This run uses the ASAP7 PDK with modified .lib files. The gates' delay, capacitance and power values were changed, so the results differ from those of the original ASAP7. The other PDK files (.lef, .gds, wire RC) are unchanged.

`src/rtl/if_id_queue_pkg.sv`:
```
// Shared constants and entry layout for the IF/ID decoupling queue.
// The MIPS_NOP, IF_ID_QUEUE_DEPTH and IF_ID_ENTRY_W macros are also provided
// here for code that expects the MIPS header names.
`ifndef MIPS_NOP
`define MIPS_NOP 32'h0000_0000
`endif
`ifndef IF_ID_QUEUE_DEPTH
`define IF_ID_QUEUE_DEPTH 2
`endif
`ifndef IF_ID_ENTRY_W
`define IF_ID_ENTRY_W 64
`endif

package if_id_queue_pkg;

  localparam logic [31:0] MIPS_NOP          = 32'h0000_0000;
  localparam int unsigned IF_ID_QUEUE_DEPTH = 2;
  localparam int unsigned IF_ID_ENTRY_W     = 64;

  // One queued fetch result: PC+4 and the instruction word.
  typedef struct packed {
    logic [31:0] next_pc;
    logic [31:0] instr;
  } if_id_entry_t;

endpackage

```
`src/rtl/if_id_queue_ram.sv`:
```
// DEPTH x 64 entry storage: synchronous write, asynchronous read, no reset.
module if_id_queue_ram
  import if_id_queue_pkg::*;
#(
  parameter int unsigned DEPTH = IF_ID_QUEUE_DEPTH,
  localparam int unsigned PTR_W = $clog2(DEPTH)
) (
  input  logic               clk,
  input  logic               we_i,
  input  logic [PTR_W-1:0]   waddr_i,
  input  if_id_entry_t       wdata_i,
  input  logic [PTR_W-1:0]   raddr_i,
  output if_id_entry_t       rdata_o
);

  if_id_entry_t mem_q [DEPTH];

  // Write port; contents deliberately survive reset and flush.
  always_ff @(posedge clk) begin
    if (we_i) begin
      mem_q[waddr_i] <= wdata_i;
    end
  end

  assign rdata_o = mem_q[raddr_i];

endmodule

```
`src/rtl/if_id_queue.sv`:
```
// IF/ID decoupling queue with valid/ready on both sides and flush on taken
// branch. Optional feature: define IF_ID_QUEUE_BYPASS_EN to let a push into an
// empty queue fall through combinationally to the decode side.
module if_id_queue
  import if_id_queue_pkg::*;
#(
  parameter int unsigned DEPTH = IF_ID_QUEUE_DEPTH,
  localparam int unsigned PTR_W = $clog2(DEPTH)
) (
  input  logic             clk,
  input  logic             reset,
  input  logic             i_flush,
  input  logic             i_halt,
  input  logic             i_push_valid,
  output logic             o_push_ready,
  input  logic [31:0]      i_next_pc,
  input  logic [31:0]      i_instr,
  output logic             o_valid,
  input  logic             i_pop_ready,
  output logic [31:0]      o_next_pc,
  output logic [31:0]      o_instr,
  output logic [PTR_W:0]   o_count
);

  localparam int unsigned CNT_W = PTR_W + 1;

  logic [PTR_W-1:0] rd_ptr_q, rd_ptr_d;
  logic [PTR_W-1:0] wr_ptr_q, wr_ptr_d;
  logic [CNT_W-1:0] count_q, count_d;

  if_id_entry_t wr_entry;
  if_id_entry_t rd_entry;
  logic         empty;
  logic         valid_c;
  logic         push;
  logic         pop;
  logic         mem_we;

  assign wr_entry = '{next_pc: i_next_pc, instr: i_instr};
  assign empty    = (count_q == '0);

  if_id_queue_ram #(.DEPTH(DEPTH)) u_ram (
    .clk     (clk),
    .we_i    (mem_we),
    .waddr_i (wr_ptr_q),
    .wdata_i (wr_entry),
    .raddr_i (rd_ptr_q),
    .rdata_o (rd_entry)
  );

  // Head presentation: masked to NOP when empty, optional fall-through.
  always_comb begin
    valid_c   = !empty;
    o_instr   = empty ? MIPS_NOP : rd_entry.instr;
    o_next_pc = empty ? 32'h0 : rd_entry.next_pc;
`ifdef IF_ID_QUEUE_BYPASS_EN
    if (empty && i_push_valid) begin
      valid_c   = 1'b1;
      o_instr   = i_instr;
      o_next_pc = i_next_pc;
    end
`endif
  end

  assign o_valid      = valid_c;
  assign o_count      = count_q;
  assign o_push_ready = (count_q != CNT_W'(DEPTH)) && !i_halt;

  // Handshake decode and next pointer/count; flush dominates everything.
  always_comb begin
    push     = i_push_valid && o_push_ready && !i_flush;
    pop      = valid_c && i_pop_ready && !i_halt && !i_flush;
    mem_we   = push;
    rd_ptr_d = rd_ptr_q;
    wr_ptr_d = wr_ptr_q;
    count_d  = count_q;
    if (i_flush) begin
      rd_ptr_d = '0;
      wr_ptr_d = '0;
      count_d  = '0;
    end else if (empty && push && pop) begin
      // Fall-through entry consumed directly; never stored.
      mem_we = 1'b0;
    end else begin
      if (push) begin
        wr_ptr_d = wr_ptr_q + PTR_W'(1);
      end
      if (pop) begin
        rd_ptr_d = rd_ptr_q + PTR_W'(1);
      end
      count_d = count_q + CNT_W'(push) - CNT_W'(pop);
    end
  end

  // Pointer and occupancy registers.
  always_ff @(posedge clk or negedge reset) begin
    if (!reset) begin
      rd_ptr_q <= '0;
      wr_ptr_q <= '0;
      count_q  <= '0;
    end else begin
      rd_ptr_q <= rd_ptr_d;
      wr_ptr_q <= wr_ptr_d;
      count_q  <= count_d;
    end
  end

endmodule

```
`config.mk`:
```
export PLATFORM = asap7
export DESIGN_NAME = if_id_queue
export DESIGN_NICKNAME = d
export VERILOG_FILES = /design/src/rtl/if_id_queue_pkg.sv /design/src/rtl/if_id_queue_ram.sv /design/src/rtl/if_id_queue.sv
export SDC_FILE = /design/constraint.sdc
export NUM_CORES = 1
export LEC_CHECK = 0
export BUFFER_PORTS_ARGS = -buffer_cell BUFx3_ASAP7_75t_R
export CAP_MARGIN = 25
export CELL_PAD_IN_SITES_DETAIL_PLACEMENT = 1
export CELL_PAD_IN_SITES_GLOBAL_PLACEMENT = 1
export CORE_MARGIN = 1
export CORE_UTILIZATION = 38
export CORNER = WC
export DETAILED_ROUTE_END_ITERATION = 6
export GPL_ROUTABILITY_DRIVEN = 1
export PLACE_DENSITY = 0.81
export SLEW_MARGIN = 10
export SYNTH_ARGS = -nofsm -noshare
export SYNTH_HDL_FRONTEND = slang
export SYNTH_SLANG_ARGS = --single-unit
export WC_NLDM_LIB_FILES = /design/modified/asap7sc7p5t_AO_RVT_SS_nldm_211120.lib /design/modified/asap7sc7p5t_INVBUF_RVT_SS_nldm_220122.lib /design/modified/asap7sc7p5t_OA_RVT_SS_nldm_211120.lib /design/modified/asap7sc7p5t_SIMPLE_RVT_SS_nldm_211120.lib /design/modified/asap7sc7p5t_SEQ_RVT_SS_nldm_220123.lib
```
`constraint.sdc`:
```
# times in ps, capacitances in fF
create_clock -name clk -period 350 [get_ports clk]
set_input_delay 70 -clock clk [delete_from_list [all_inputs] [get_ports clk]]
set_output_delay 70 -clock clk [all_outputs]
set_load 2 [all_outputs]
```
`asap7_excerpts/config.mk`:
```
# Some lines of asap7/config.mk
# A value set with ?= is a default, which the design's own settings replace.
export DONT_USE_CELLS          = *x1p*_ASAP7* *xp*_ASAP7*
export DONT_USE_CELLS          += SDF* ICG*
export PLACE_DENSITY ?= 0.60
export MIN_ROUTING_LAYER       ?= M2
export MIN_CLK_ROUTING_LAYER   ?= M4
export MAX_ROUTING_LAYER       ?= M7
```
`asap7_excerpts/tech.lef`:
```
# Some lines of asap7/lef/asap7_tech_1x_201209.lef
LAYER M1
  TYPE ROUTING ;
  DIRECTION VERTICAL ;
  PITCH 0.036 ;
  WIDTH 0.018 ;
END M1
LAYER M2
  TYPE ROUTING ;
  DIRECTION HORIZONTAL ;
  WIDTH 0.018 ;
  PITCH 0.045 0.036 ;
END M2
LAYER M3
  TYPE ROUTING ;
  DIRECTION VERTICAL ;
  PITCH 0.036 ;
  WIDTH 0.018 ;
END M3
LAYER M4
  TYPE ROUTING ;
  DIRECTION HORIZONTAL ;
  PITCH 0.048 ;
  WIDTH 0.024 ;
END M4
LAYER M5
  TYPE ROUTING ;
  DIRECTION VERTICAL ;
  PITCH 0.048 ;
  WIDTH 0.024 ;
END M5
LAYER M6
  TYPE ROUTING ;
  DIRECTION HORIZONTAL ;
  PITCH 0.064 ;
  WIDTH 0.032 ;
END M6
LAYER M7
  TYPE ROUTING ;
  DIRECTION VERTICAL ;
  PITCH 0.064 ;
  WIDTH 0.032 ;
  TYPE ROUTING ;
  DIRECTION VERTICAL ;
END M7
# Some lines of asap7/lef/asap7sc7p5t_28_R_1x_220121a.lef
SITE asap7sc7p5t
  CLASS CORE ;
  SIZE 0.054 BY 0.270 ;
END asap7sc7p5t
```
`asap7_excerpts/setRC.tcl`:
```
# Some lines of asap7/setRC.tcl
# kohm/um and fF/um, for estimates until the routed wires are extracted.
set_layer_rc -layer M2 -resistance 4.62311E-02 -capacitance 1.84542E-01
set_layer_rc -layer M3 -resistance 3.63251E-02 -capacitance 1.53955E-01
set_layer_rc -layer M4 -resistance 2.03083E-02 -capacitance 1.89434E-01
set_layer_rc -layer M5 -resistance 1.93005E-02 -capacitance 1.71593E-01
set_layer_rc -layer M6 -resistance 1.18619E-02 -capacitance 1.76146E-01
set_layer_rc -layer M7 -resistance 1.25311E-02 -capacitance 1.47030E-01
set_wire_rc -signal -resistance 3.23151E-02 -capacitance 1.73323E-01
set_wire_rc -clock -resistance 5.13971E-02 -capacitance 1.44549E-01
```
`asap7_excerpts/modified/cells.lib`:
```
/* modified .lib: these are not the original PDK's values */
/* Excerpt of the modified library that the flow read. It holds, for a selection of cell families,
   the type with the most instances after synthesis of run 1. It also covers part of the worst setup
   path after synthesis of run 1. Some of that path's arcs have their delay table, with only the
   index points near the path's slews and loads. Where several tables fit an arc's edges, the
   slowest sets its delay; tables that set no delay on this path are left out. The other tables are
   samples, cut to their first index points. All files have the units and conditions of the first.
   Other cells, attributes and tables are omitted. */
/* /design/modified/asap7sc7p5t_AO_RVT_SS_nldm_211120.lib (modified) */
library (asap7sc7p5t_AO_RVT_SS_nldm_211120) {
  delay_model : table_lookup;
  capacitive_load_unit (1,ff);
  leakage_power_unit : "1pW";
  time_unit : "1ps";
  voltage_unit : "1V";
  nom_voltage : 0.63;
  lu_table_template (delay_template_7x7_x1) {
    variable_1 : input_net_transition;
    variable_2 : total_output_net_capacitance;
  }
  power_lut_template (power_template_7x7_x1) {
    variable_1 : input_transition_time;
    variable_2 : total_output_net_capacitance;
  }
  cell (AO21x2_ASAP7_75t_R) {
    area : 0.10206;
    leakage_power () {
      value : 2664.9;
    }
    pin (Y) {
      direction : output;
      function : "(A1 * A2) + (B)";
      max_capacitance : 92.16;
      timing () {
        related_pin : "A1";
        timing_sense : positive_unate;
        timing_type : combinational;
        cell_rise (delay_template_7x7_x1) {
          index_1 ("5, 10");
          index_2 ("1.44, 2.88");
          values ( \
            "17.8656, 21.3746", \
            "18.6658, 22.1734" \
          );
        }
      }
      internal_power () {
        related_pin : "B";
        when : "(!A1 * !A2)";
        rise_power (power_template_7x7_x1) {
          index_1 ("5, 10");
          index_2 ("1.44, 2.88, 5.76");
          values ( \
            "0.0873483, 0.0912249, 0.0943735", \
            "0.0861718, 0.0900016, 0.0933705" \
          );
        }
      }
    }
    pin (A1) {
      direction : input;
      capacitance : 0.576747;
    }
    pin (A2) {
      direction : input;
      capacitance : 0.593248;
    }
    pin (B) {
      direction : input;
      capacitance : 0.593923;
    }
  }
}
/* /design/modified/asap7sc7p5t_INVBUF_RVT_SS_nldm_220122.lib (modified) */
library (asap7sc7p5t_INVBUF_RVT_SS_nldm_211120) {
  lu_table_template (delay_template_7x7_x1) {
    variable_1 : input_net_transition;
    variable_2 : total_output_net_capacitance;
  }
  power_lut_template (power_template_7x7_x1) {
    variable_1 : input_transition_time;
    variable_2 : total_output_net_capacitance;
  }
  cell (BUFx2_ASAP7_75t_R) {
    area : 0.0729;
    leakage_power () {
      value : 1338.99;
    }
    pin (Y) {
      direction : output;
      function : "A";
      max_capacitance : 92.16;
      timing () {
        related_pin : "A";
        timing_sense : positive_unate;
        timing_type : combinational;
        cell_rise (delay_template_7x7_x1) {
          index_1 ("5, 10, 20, 40, 80");
          index_2 ("1.44, 2.88, 5.76");
          values ( \
            "19.0375, 23.1697, 30.705", \
            "20.5173, 24.668, 32.1257", \
            "23.3197, 27.4329, 34.9751", \
            "28.6276, 32.7568, 40.306", \
            "36.5769, 40.8225, 48.4706" \
          );
        }
      }
      internal_power () {
        related_pin : "A";
        rise_power (power_template_7x7_x1) {
          index_1 ("5, 10, 20");
          index_2 ("1.44, 2.88");
          values ( \
            "0.151997, 0.15892", \
            "0.149896, 0.156587", \
            "0.145272, 0.150942" \
          );
        }
      }
    }
    pin (A) {
      direction : input;
      capacitance : 0.552085;
    }
  }
  cell (INVx1_ASAP7_75t_R) {
    area : 0.04374;
    leakage_power () {
      value : 707.158;
    }
    pin (Y) {
      direction : output;
      function : "!A";
      max_capacitance : 46.08;
      timing () {
        related_pin : "A";
        timing_sense : negative_unate;
        timing_type : combinational;
        cell_rise (delay_template_7x7_x1) {
          index_1 ("5, 10, 20");
          index_2 ("0.72, 1.44, 2.88");
          values ( \
            "8.64435, 12.7223, 20.7745", \
            "10.1838, 14.2898, 22.3513", \
            "13.2327, 17.4251, 25.5046" \
          );
        }
      }
    }
    pin (A) {
      direction : input;
      capacitance : 0.538252;
    }
  }
}
/* /design/modified/asap7sc7p5t_OA_RVT_SS_nldm_211120.lib (modified) */
library (asap7sc7p5t_OA_RVT_SS_nldm_211120) {
  lu_table_template (delay_template_7x7_x1) {
    variable_1 : input_net_transition;
    variable_2 : total_output_net_capacitance;
  }
  cell (OA211x2_ASAP7_75t_R) {
    area : 0.11664;
    leakage_power () {
      value : 1301.94;
    }
    pin (Y) {
      direction : output;
      function : "(A1 * B * C) + (A2 * B * C)";
      max_capacitance : 92.16;
      timing () {
        related_pin : "B";
        timing_sense : positive_unate;
        timing_type : combinational;
        when : "(A1 * !A2 * C)";
        cell_rise (delay_template_7x7_x1) {
          index_1 ("10, 20, 40");
          index_2 ("1.44, 2.88");
          values ( \
            "21.7399, 25.262", \
            "23.1668, 26.6853", \
            "25.9658, 29.4735" \
          );
        }
      }
    }
    pin (A1) {
      direction : input;
      capacitance : 0.452518;
    }
    pin (A2) {
      direction : input;
      capacitance : 0.481403;
    }
    pin (B) {
      direction : input;
      capacitance : 0.364942;
    }
    pin (C) {
      direction : input;
      capacitance : 0.375156;
    }
  }
}
/* /design/modified/asap7sc7p5t_SIMPLE_RVT_SS_nldm_211120.lib (modified) */
library (asap7sc7p5t_SIMPLE_RVT_SS_nldm_211120) {
  lu_table_template (delay_template_7x7_x1) {
    variable_1 : input_net_transition;
    variable_2 : total_output_net_capacitance;
  }
  cell (AND3x1_ASAP7_75t_R) {
    area : 0.08748;
    leakage_power () {
      value : 1251.47;
    }
    pin (Y) {
      direction : output;
      function : "(A * B * C)";
      max_capacitance : 46.08;
      timing () {
        related_pin : "A";
        timing_sense : positive_unate;
        timing_type : combinational;
        cell_rise (delay_template_7x7_x1) {
          index_1 ("5, 10, 20");
          index_2 ("0.72, 1.44");
          values ( \
            "29.4503, 34.8078", \
            "30.562, 35.8879", \
            "33.1102, 38.4517" \
          );
        }
      }
    }
    pin (A) {
      direction : input;
      capacitance : 0.543181;
    }
    pin (B) {
      direction : input;
      capacitance : 0.506022;
    }
    pin (C) {
      direction : input;
      capacitance : 0.50524;
    }
  }
  cell (NAND2x1_ASAP7_75t_R) {
    area : 0.08748;
    leakage_power () {
      value : 591.542;
    }
    pin (Y) {
      direction : output;
      function : "(!A) + (!B)";
      max_capacitance : 46.08;
      timing () {
        related_pin : "A";
        timing_sense : negative_unate;
        timing_type : combinational;
        cell_rise (delay_template_7x7_x1) {
          index_1 ("40, 80");
          index_2 ("1.44, 2.88");
          values ( \
            "19.8512, 25.6916", \
            "26.8521, 34.3572" \
          );
        }
      }
    }
    pin (A) {
      direction : input;
      capacitance : 1.08213;
    }
    pin (B) {
      direction : input;
      capacitance : 1.0816;
    }
  }
  cell (NOR2x1_ASAP7_75t_R) {
    area : 0.08748;
    leakage_power () {
      value : 838.569;
    }
    pin (Y) {
      direction : output;
      function : "(!A * !B)";
      max_capacitance : 46.08;
      timing () {
        related_pin : "A";
        timing_sense : negative_unate;
        timing_type : combinational;
        cell_rise (delay_template_7x7_x1) {
          index_1 ("5, 10");
          index_2 ("0.72, 1.44");
          values ( \
            "10.0402, 13.3883", \
            "11.2153, 14.5882" \
          );
        }
      }
    }
    pin (A) {
      direction : input;
      capacitance : 1.03423;
    }
    pin (B) {
      direction : input;
      capacitance : 1.05122;
    }
  }
  cell (TIEHIx1_ASAP7_75t_R) {
    area : 0.04374;
    leakage_power () {
      value : 1.27523;
    }
    pin (H) {
      direction : output;
      function : "1";
    }
  }
  cell (XNOR2x1_ASAP7_75t_R) {
    area : 0.17496;
    leakage_power () {
      value : 3290.39;
    }
    pin (Y) {
      direction : output;
      function : "(A * B) + (!A * !B)";
      max_capacitance : 46.08;
      timing () {
        related_pin : "A";
        timing_sense : positive_unate;
        timing_type : combinational;
        when : "B";
        cell_rise (delay_template_7x7_x1) {
          index_1 ("5, 10");
          index_2 ("0.72, 1.44, 2.88");
          values ( \
            "24.9516, 27.958, 32.8859", \
            "26.2199, 29.1566, 34.2649" \
          );
        }
      }
    }
    pin (A) {
      direction : input;
      capacitance : 1.44882;
    }
    pin (B) {
      direction : input;
      capacitance : 1.458;
    }
  }
}
/* /design/modified/asap7sc7p5t_SEQ_RVT_SS_nldm_220123.lib (modified) */
library (asap7sc7p5t_SEQ_RVT_SS_nldm_220123) {
  lu_table_template (delay_template_7x7) {
    variable_1 : input_net_transition;
    variable_2 : total_output_net_capacitance;
  }
  power_lut_template (passive_power_template_7x1) {
    variable_1 : input_transition_time;
  }
  cell (DFFASRHQNx1_ASAP7_75t_R) {
    area : 0.37908;
    pin (QN) {
      direction : output;
      function : "IQN";
      max_capacitance : 46.08;
      timing () {
        related_pin : "CLK";
        timing_sense : non_unate;
        timing_type : rising_edge;
        cell_fall (delay_template_7x7) {
          index_1 ("5, 10");
          index_2 ("2.88, 5.76");
          values ( \
            "92.4657, 110.755", \
            "94.1175, 112.395" \
          );
        }
      }
    }
    pin (CLK) {
      direction : input;
      capacitance : 0.529458;
    }
    pin (D) {
      direction : input;
      capacitance : 0.643929;
    }
    pin (RESETN) {
      direction : input;
      capacitance : 0.858911;
    }
    pin (SETN) {
      direction : input;
      capacitance : 1.25222;
    }
    ff (IQN,IQNN) {
      clear : "!SETN";
      clocked_on : "CLK";
      next_state : "!D";
      preset : "!RESETN";
    }
  }
  cell (DFFHQNx1_ASAP7_75t_R) {
    area : 0.2916;
    leakage_power () {
      value : 1731.53;
    }
    pin (QN) {
      direction : output;
      function : "IQN";
      max_capacitance : 46.08;
    }
    pin (CLK) {
      direction : input;
      capacitance : 0.544898;
      internal_power () {
        when : "(!D * !QN)";
        fall_power (passive_power_template_7x1) {
          index_1 ("5, 10");
          values ( \
            "0.455815, 0.453691" \
          );
        }
      }
    }
    pin (D) {
      direction : input;
      capacitance : 0.640166;
    }
    ff (IQN,IQNN) {
      clocked_on : "CLK";
      next_state : "!D";
    }
  }
}
```
The following results are with the modified .lib, not the original.
# Cells and area after synthesis of run 1, for the excerpt's cell types
# synth_cell_usage
cell_type	count	area_um2
DFFHQNx1	128	37.325
BUFx2	106	7.727
AO21x2	100	10.206
INVx1	69	3.018
OA211x2	66	7.698
NAND2x1	66	5.774
AND3x1	64	5.599
DFFASRHQNx1	4	1.516
NOR2x1	2	0.175
XNOR2x1	1	0.175
TIEHIx1	1	0.044
other types (14)	132	15.980
total	739	95.237

# Cell delays on the worst setup path before layout of run 1
# Ideal clock, no wire load.
# synth_launch
path_type	register to output
launch_clk_at_ps	0.0
# synth_path_arcs
cell_type	arc	edges	input_transition_ps	fanout	output_load_fF	arc_delay_ps
DFFASRHQNx1	CLK->QN	rise->fall	0.0	4	4.09	98.5
NAND2x1	A->Y	fall->rise	63.5	3	1.61	24.8
BUFx2	A->Y	rise->rise	27.8	10	4.59	34.0
BUFx2	A->Y	rise->rise	29.9	10	3.65	32.1
OA211x2	B->Y	rise->rise	24.9	1	0.55	21.7
BUFx2	A->Y	rise->rise	8.9	1	2.00	21.8
# synth_capture
t_arrival_ps	232.8
t_required_ps	280.0
setup_slack_ps	47.2

The following results are with the modified .lib, not the original.
==> results.cfg, run 1 <==
[run_status]
status = finished with violations
violations = setup timing

[detailed_routing]
wl_per_cell_um = 2.18
post_drt_via_cell_ratio = 6.93
drt_iter0_markers = 115
finalWirelength_um = 2160
firstDrtPassIters = 4
ant_nets = 0
drc = 0
dr_total_vias = 6890

[cells_and_area]
fin_util_pct = 47.7
diodes = 0
area_growth_pct = 23.8
final_cell_mix = DFFHQNx1, AO21x2, BUFx3
layout.nets = 938
drive_gt1_share_pct = 52.4
mostFrequentLayoutCell = DFFHQNx1

[synthesis]
seq_area_frac_synth_pct = 40.8
synthArstFlopShare_pct = 3.03
syn_area_um2 = 95.2
ys.flop_type = DFFHQNx1
synthDistinctLibCells = 25
syn_inst = 739
ys_ff_latch = 132
yosys_warnings = 1
postSynthAreaPerCell_um2 = 0.129

[worst_setup_path]
cp.depth = 5
crit_type = flop to output port
cp_cell_sequence = BUFx6f -> BUFx24 -> NAND2x2 -> OA211x2 -> BUFx6f
crit_family = buffers and inverters
critPathLaunchType = flop
crit_start = rd_ptr_q
critPathBufInv = 3
max_stage_delay_ps = 82
critPathRequiredTime_ps = 280
reg2reg_depth = 6
crit_arrival_ps = 316
worst-path-max-fanout = 17
r2r-start = o_count[1]
endpoint_kind = output port
worst_path_most_repeated_cell = BUFx6f
slowest_stage = DFFASRHQNx1

[clock_network]
cts_buffers = 17
clk_pin_slew_ps = 18
numClockSinks = 132
clockBufferDepth = 2
clock_latency_ps = 96
ctsRootBufferMaster = BUFx4
cts_tree = built
htreeDepth = 4

[pwr]
p_leak_uw = 1.28
cellPowerDensity_nw_per_um2 = 10600
irDropWorstVdd_mv = 3.93
power_uw = 1250

[hold_path]
worst_hold_startpoint = i_pop_ready
holdPathStages = 3
hold_path.class = input port to flop

[floorplan]
initial_core_util_pct = 38.6
dieArea_um2 = 318
ioPinCount = 138
dieWidth_um = 17.8
row_count = 58
die_y_um = 17.8
coreArea_um2 = 247

[timing]
worst_pin_slew_ps = 223
fin_crit_ps = 386
max_slew_margin_pct = 30.4
fin_ws_ps = -35.7
slew_viol_final = 0
timing.hold.ws_ps = 5.31
setup_viol = 69
fmax_ghz = 2.59
hold_viol = 0
fin_crit_sh_pct = 110
clock-skew-final_ps = 6.91
rsz0062_at_grt = true

[flow_run]
drv_cap = 0

[global_route]
gr-total-overflow = 0
grt_use_total_pct = 8.13
grt_max_degree = 66
grt_pass1_wl_um = 3340
first_global_vias = 6533

[placed_design]
numPortBuffers = 137
place.gp.congestion = 0.528
dp_hpwl_um = 1260
synthesized netlist by cell type, types with 2 or more instances:
master	number	share of area (%)
INVx1	69	3.2
BUFx12f	11	3.0
BUFx3	2	0.18
DFFHQNx1	128	39
AND2x2	5	0.46
BUFx6f	3	0.46
NOR2x1	2	0.18
BUFx4f	5	0.61
DFFASRHQNx1	4	1.6
OA211x2	66	8.1
AO21x1	33	3.0
AO21x2	100	11
OA21x2	2	0.21
AND3x1	64	5.9
NAND2x1	66	6.1
OAI21x1	2	0.24
AOI21x1	64	7.8
BUFx2	106	8.1
report_power, final:
part	total [uW]	internal, uW	switching [uW]
clock network	360	198	163
logic	315	167	147
registers	579	519	59.4
total	1250	884	369
tightest hold or removal path: stages:
cell,delay [ps]
BUFx3,18
OAI21x1,7
OA211x2,25
metal layers:
metal  up-vias  GRT usage [%]  wire (um)
M7           -              0          0
M6           0              0          0
M5           0           2.25         66
M4          80           2.94        179
M3         340           16.5       1060
M2        3792           18.0        858
M1        2678              -          -
kinds of logic (layout without fill, tap and decap cells):
logic type                after synthesis  in the layout  share of synthesized area, %
and+or+nand+nor                       140            140                          13.0
AOI/OAI and AO/OA                     267            267                          30.1
buffers and inverters                 197            333                          15.7
DFF                                   132            132                          40.8
xor gates and xnor gates                2              2                         0.352
other                                   1              4                        0.0459
through the flow:
step	area [um^2]	setup slack, ps	instances	setup TNS, ps
after floorplan	95.4	47.2	742	0
after global placement	102	35.3	882	0
after detailed placement	102	38.6	882	0
after CTS	116	-34.3	990	-1814
after global routing	118	-47.1	994	-2587
final	118	-35.7	994	-1818
path summary, 6_finish.rpt:
check	end	slack [ps]
max	o_next_pc[8]	-36
min	o_count[0]	5
max reg2reg	u_ram.mem_q[1][29]	-3
min reg2reg	u_ram.mem_q[1][62]	76
max in group asynchronous	rd_ptr_q	306
min in group asynchronous	o_count[0]	19
registers in the layout, summed over array words and instances, names as in the netlist:
| signal | cells |
|---|---|
| wr_ptr_q | 1 |
| rd_ptr_q | 1 |
| u_ram.mem_q | 128 |
| o_count | 2 |
area by class of cell:
| type | instances | area, um^2 |
|---|---|---|
| Fill cell | 1553 | 129 |
| Multi-Input combinational cell | 409 | 42.6 |
| Sequential cell | 132 | 38.8 |
| Timing Repair Buffer | 234 | 24.9 |
| Clock buffer | 21 | 3.83 |
| Tap cell | 116 | 3.38 |
| Inverter | 70 | 3.13 |
| Clock inverter | 8 | 0.962 |
| Tie cell | 4 | 0.175 |
timing repair:
action,4_1_cts,5_1_grt
cloned,3,1
resized for setup,68,30
setup buffers,6,6
endpoints found under the setup margin,66,77
endpoints found under the hold margin,70,0
hold buffers,70,0
pin swaps,4,11
(Power assumes the default switching activity.)
==> inputs of run 2 (changes only) <==
Settings changed: REMOVE_ABC_BUFFERS set to 1, SKIP_CTS_REPAIR_TIMING set to 1.
The following results are with the modified .lib, not the original.
==> run 2 against run 1 <==
Effect of this change: the run still ends with setup timing unresolved; total power shrank 1.0%; maximum frequency shrank 2.5%; wire length grew 0.69%.
==> results.cfg, run 2 (synthesized netlist as in run 1, its figures left out) <==
[global_route]
first_global_vias = 6301
grt_max_degree = 130
gr-total-overflow = 0
grt_use_total_pct = 7.36
grt_pass1_wl_um = 3050

[clock_network]
clockBufferDepth = 2
clock_latency_ps = 97
numClockSinks = 132
cts_tree = built
clk_pin_slew_ps = 19
cts_buffers = 17
ctsRootBufferMaster = BUFx4
htreeDepth = 4

[hold_path]
hold_path_end = u_ram.mem_q[0][31]
worst_hold_startpoint = i_instr[31]
hold_path.class = input port to flop
holdPathStages = 3

[worst_setup_path]
cp_cell_sequence = NAND2x2 -> BUFx10 -> OA211x2 -> BUFx3
crit_family = flip-flops
slowest_stage = DFFASRHQNx1
endpoint_kind = output port
r2r_end = u_ram.mem_q[1][6]
critPathRequiredTime_ps = 280
critPathBufInv = 2
crit_arrival_ps = 326
crit_type = flop to output port
r2r_slack_ps = -7
worst-path-max-fanout = 17
max_stage_delay_ps = 108
critPathLaunchType = flop
r2r-start = o_count[1]
reg2reg_depth = 5

[run_status]
violations = setup timing
status = finished with violations

[floorplan]
dieWidth_um = 17.8
coreArea_um2 = 247
ioPinCount = 138
row_count = 58
die_y_um = 17.8
initial_core_util_pct = 38.6
dieArea_um2 = 318

[detailed_routing]
finalWirelength_um = 2180
firstDrtPassIters = 4
drt_iter0_markers = 194
dr_total_vias = 6927
wl_per_cell_um = 2.16
post_drt_via_cell_ratio = 6.87
ant_nets = 0
drc = 0

[flow_run]
drv_cap = 0

[cells_and_area]
stdcell_area_um2 = 118
final_cell_mix = DFFHQNx1, BUFx3, AO21x2
area_growth_pct = 23.5
largest_reg_flops = 128
mostFrequentLayoutCell = DFFHQNx1
drive_gt1_share_pct = 51.3
regArea_um2 = 38.8
fillCellCount = 1600
multi_input_area_um2 = 41.6
fin_util_pct = 47.6
diodes = 0
layout.nets = 950
largest_register = u_ram.mem_q

[timing]
fin_crit_sh_pct = 113
hold_viol = 0
rsz0062_at_grt = true
slew_viol_final = 0
fin_ws_ps = -45.7
fin_crit_ps = 396
finalSetupTns_ps = -2814
clock-skew-final_ps = 7.14
worst_pin_slew_ps = 173
fmax_ghz = 2.53
max_slew_margin_pct = 46.0
setup_viol = 87

[placed_design]
dp_hpwl_um = 1230
placed_area_um2 = 102
place.gp.congestion = 0.516
numPortBuffers = 137
dp_slack_ps = 36.0

[pwr]
irDropWorstVdd_mv = 3.03
p_leak_uw = 1.27
seqPwrFrac_pct = 46.2
sw_frac_of_total_pct = 29.9
cellPowerDensity_nw_per_um2 = 10600
p_int_uw = 869
comb_power_share_pct = 24.8
switchingPower_uw = 371
power.share.clock_pct = 29.0
-- run 2: changes by cell type in the layout (fill, tap and decap cells not counted), moves of 2 or more --
cell and change:
BUFx10 +2, NAND2x1 +17, INVx3 +5, BUFx6f -20, BUFx3 +22, NAND2x2 -17, BUFx4f -3, BUFx2 +6
-- run 2: cell type report --
type,count,area share [%]
flip-flops and latches,132,33.0
multi-input cells,409,35.4
inverters,70,2.66
clock buffers,18,2.96
well taps,116,2.88
clock inverters,14,1.44
repair buffers,246,21.5
tie cells,4,0.149
-- run 2: worst max path at each step --
stage / startpoint / endpoint / slack (ps) / cells after the start
final: o_count[1] / o_next_pc[1] / -46 / 4
after global placement: o_count[0] / u_ram.mem_q[0][24] / 41 / 6
after detailed placement: o_count[0] / u_ram.mem_q[0][52] / 36 / 6
after CTS: o_count[0] / o_instr[16] / -63 / 4
after global routing: o_count[1] / o_next_pc[3] / -59 / 4
after floorplan: rd_ptr_q / rd_ptr_q / -523 / 2
-- run 2: tightest hold or removal path, delay by kind of cell --
kind	cells	cell delay, ps
AOI/OAI and AO/OA	1	18
buffers and inverters	2	37
-- run 2: layer usage --
metal	up-vias	routed length (um)	global-route usage (%)
M1	2705	-	-
M7	-	0	0
M5	2	63	2.32
M6	0	0	0
M3	369	1030	13.9
M4	80	168	2.41
M2	3771	912	17.5
-- run 2: power groups by stage --
stage,Clock (uW),Sequential [uW],Combinational (uW)
after floorplan,0,583,198
after detailed placement,0,584,274
after global placement,0,582,271
after global routing,375,579,327
final,360,573,308
after CTS,363,574,276
-- run 2: per-stage QoR --
| step | hold slack, ps | cells | power [uW] |
|---|---|---|---|
| floorplan | 44.9 | 615 | 781 |
| global placement | 63.2 | 884 | 853 |
| CTS | -40.7 | 916 | 1210 |
| global route | 4.34 | 1009 | 1280 |
| detailed placement | 63.6 | 884 | 858 |
| finish | 11.0 | 1009 | 1240 |
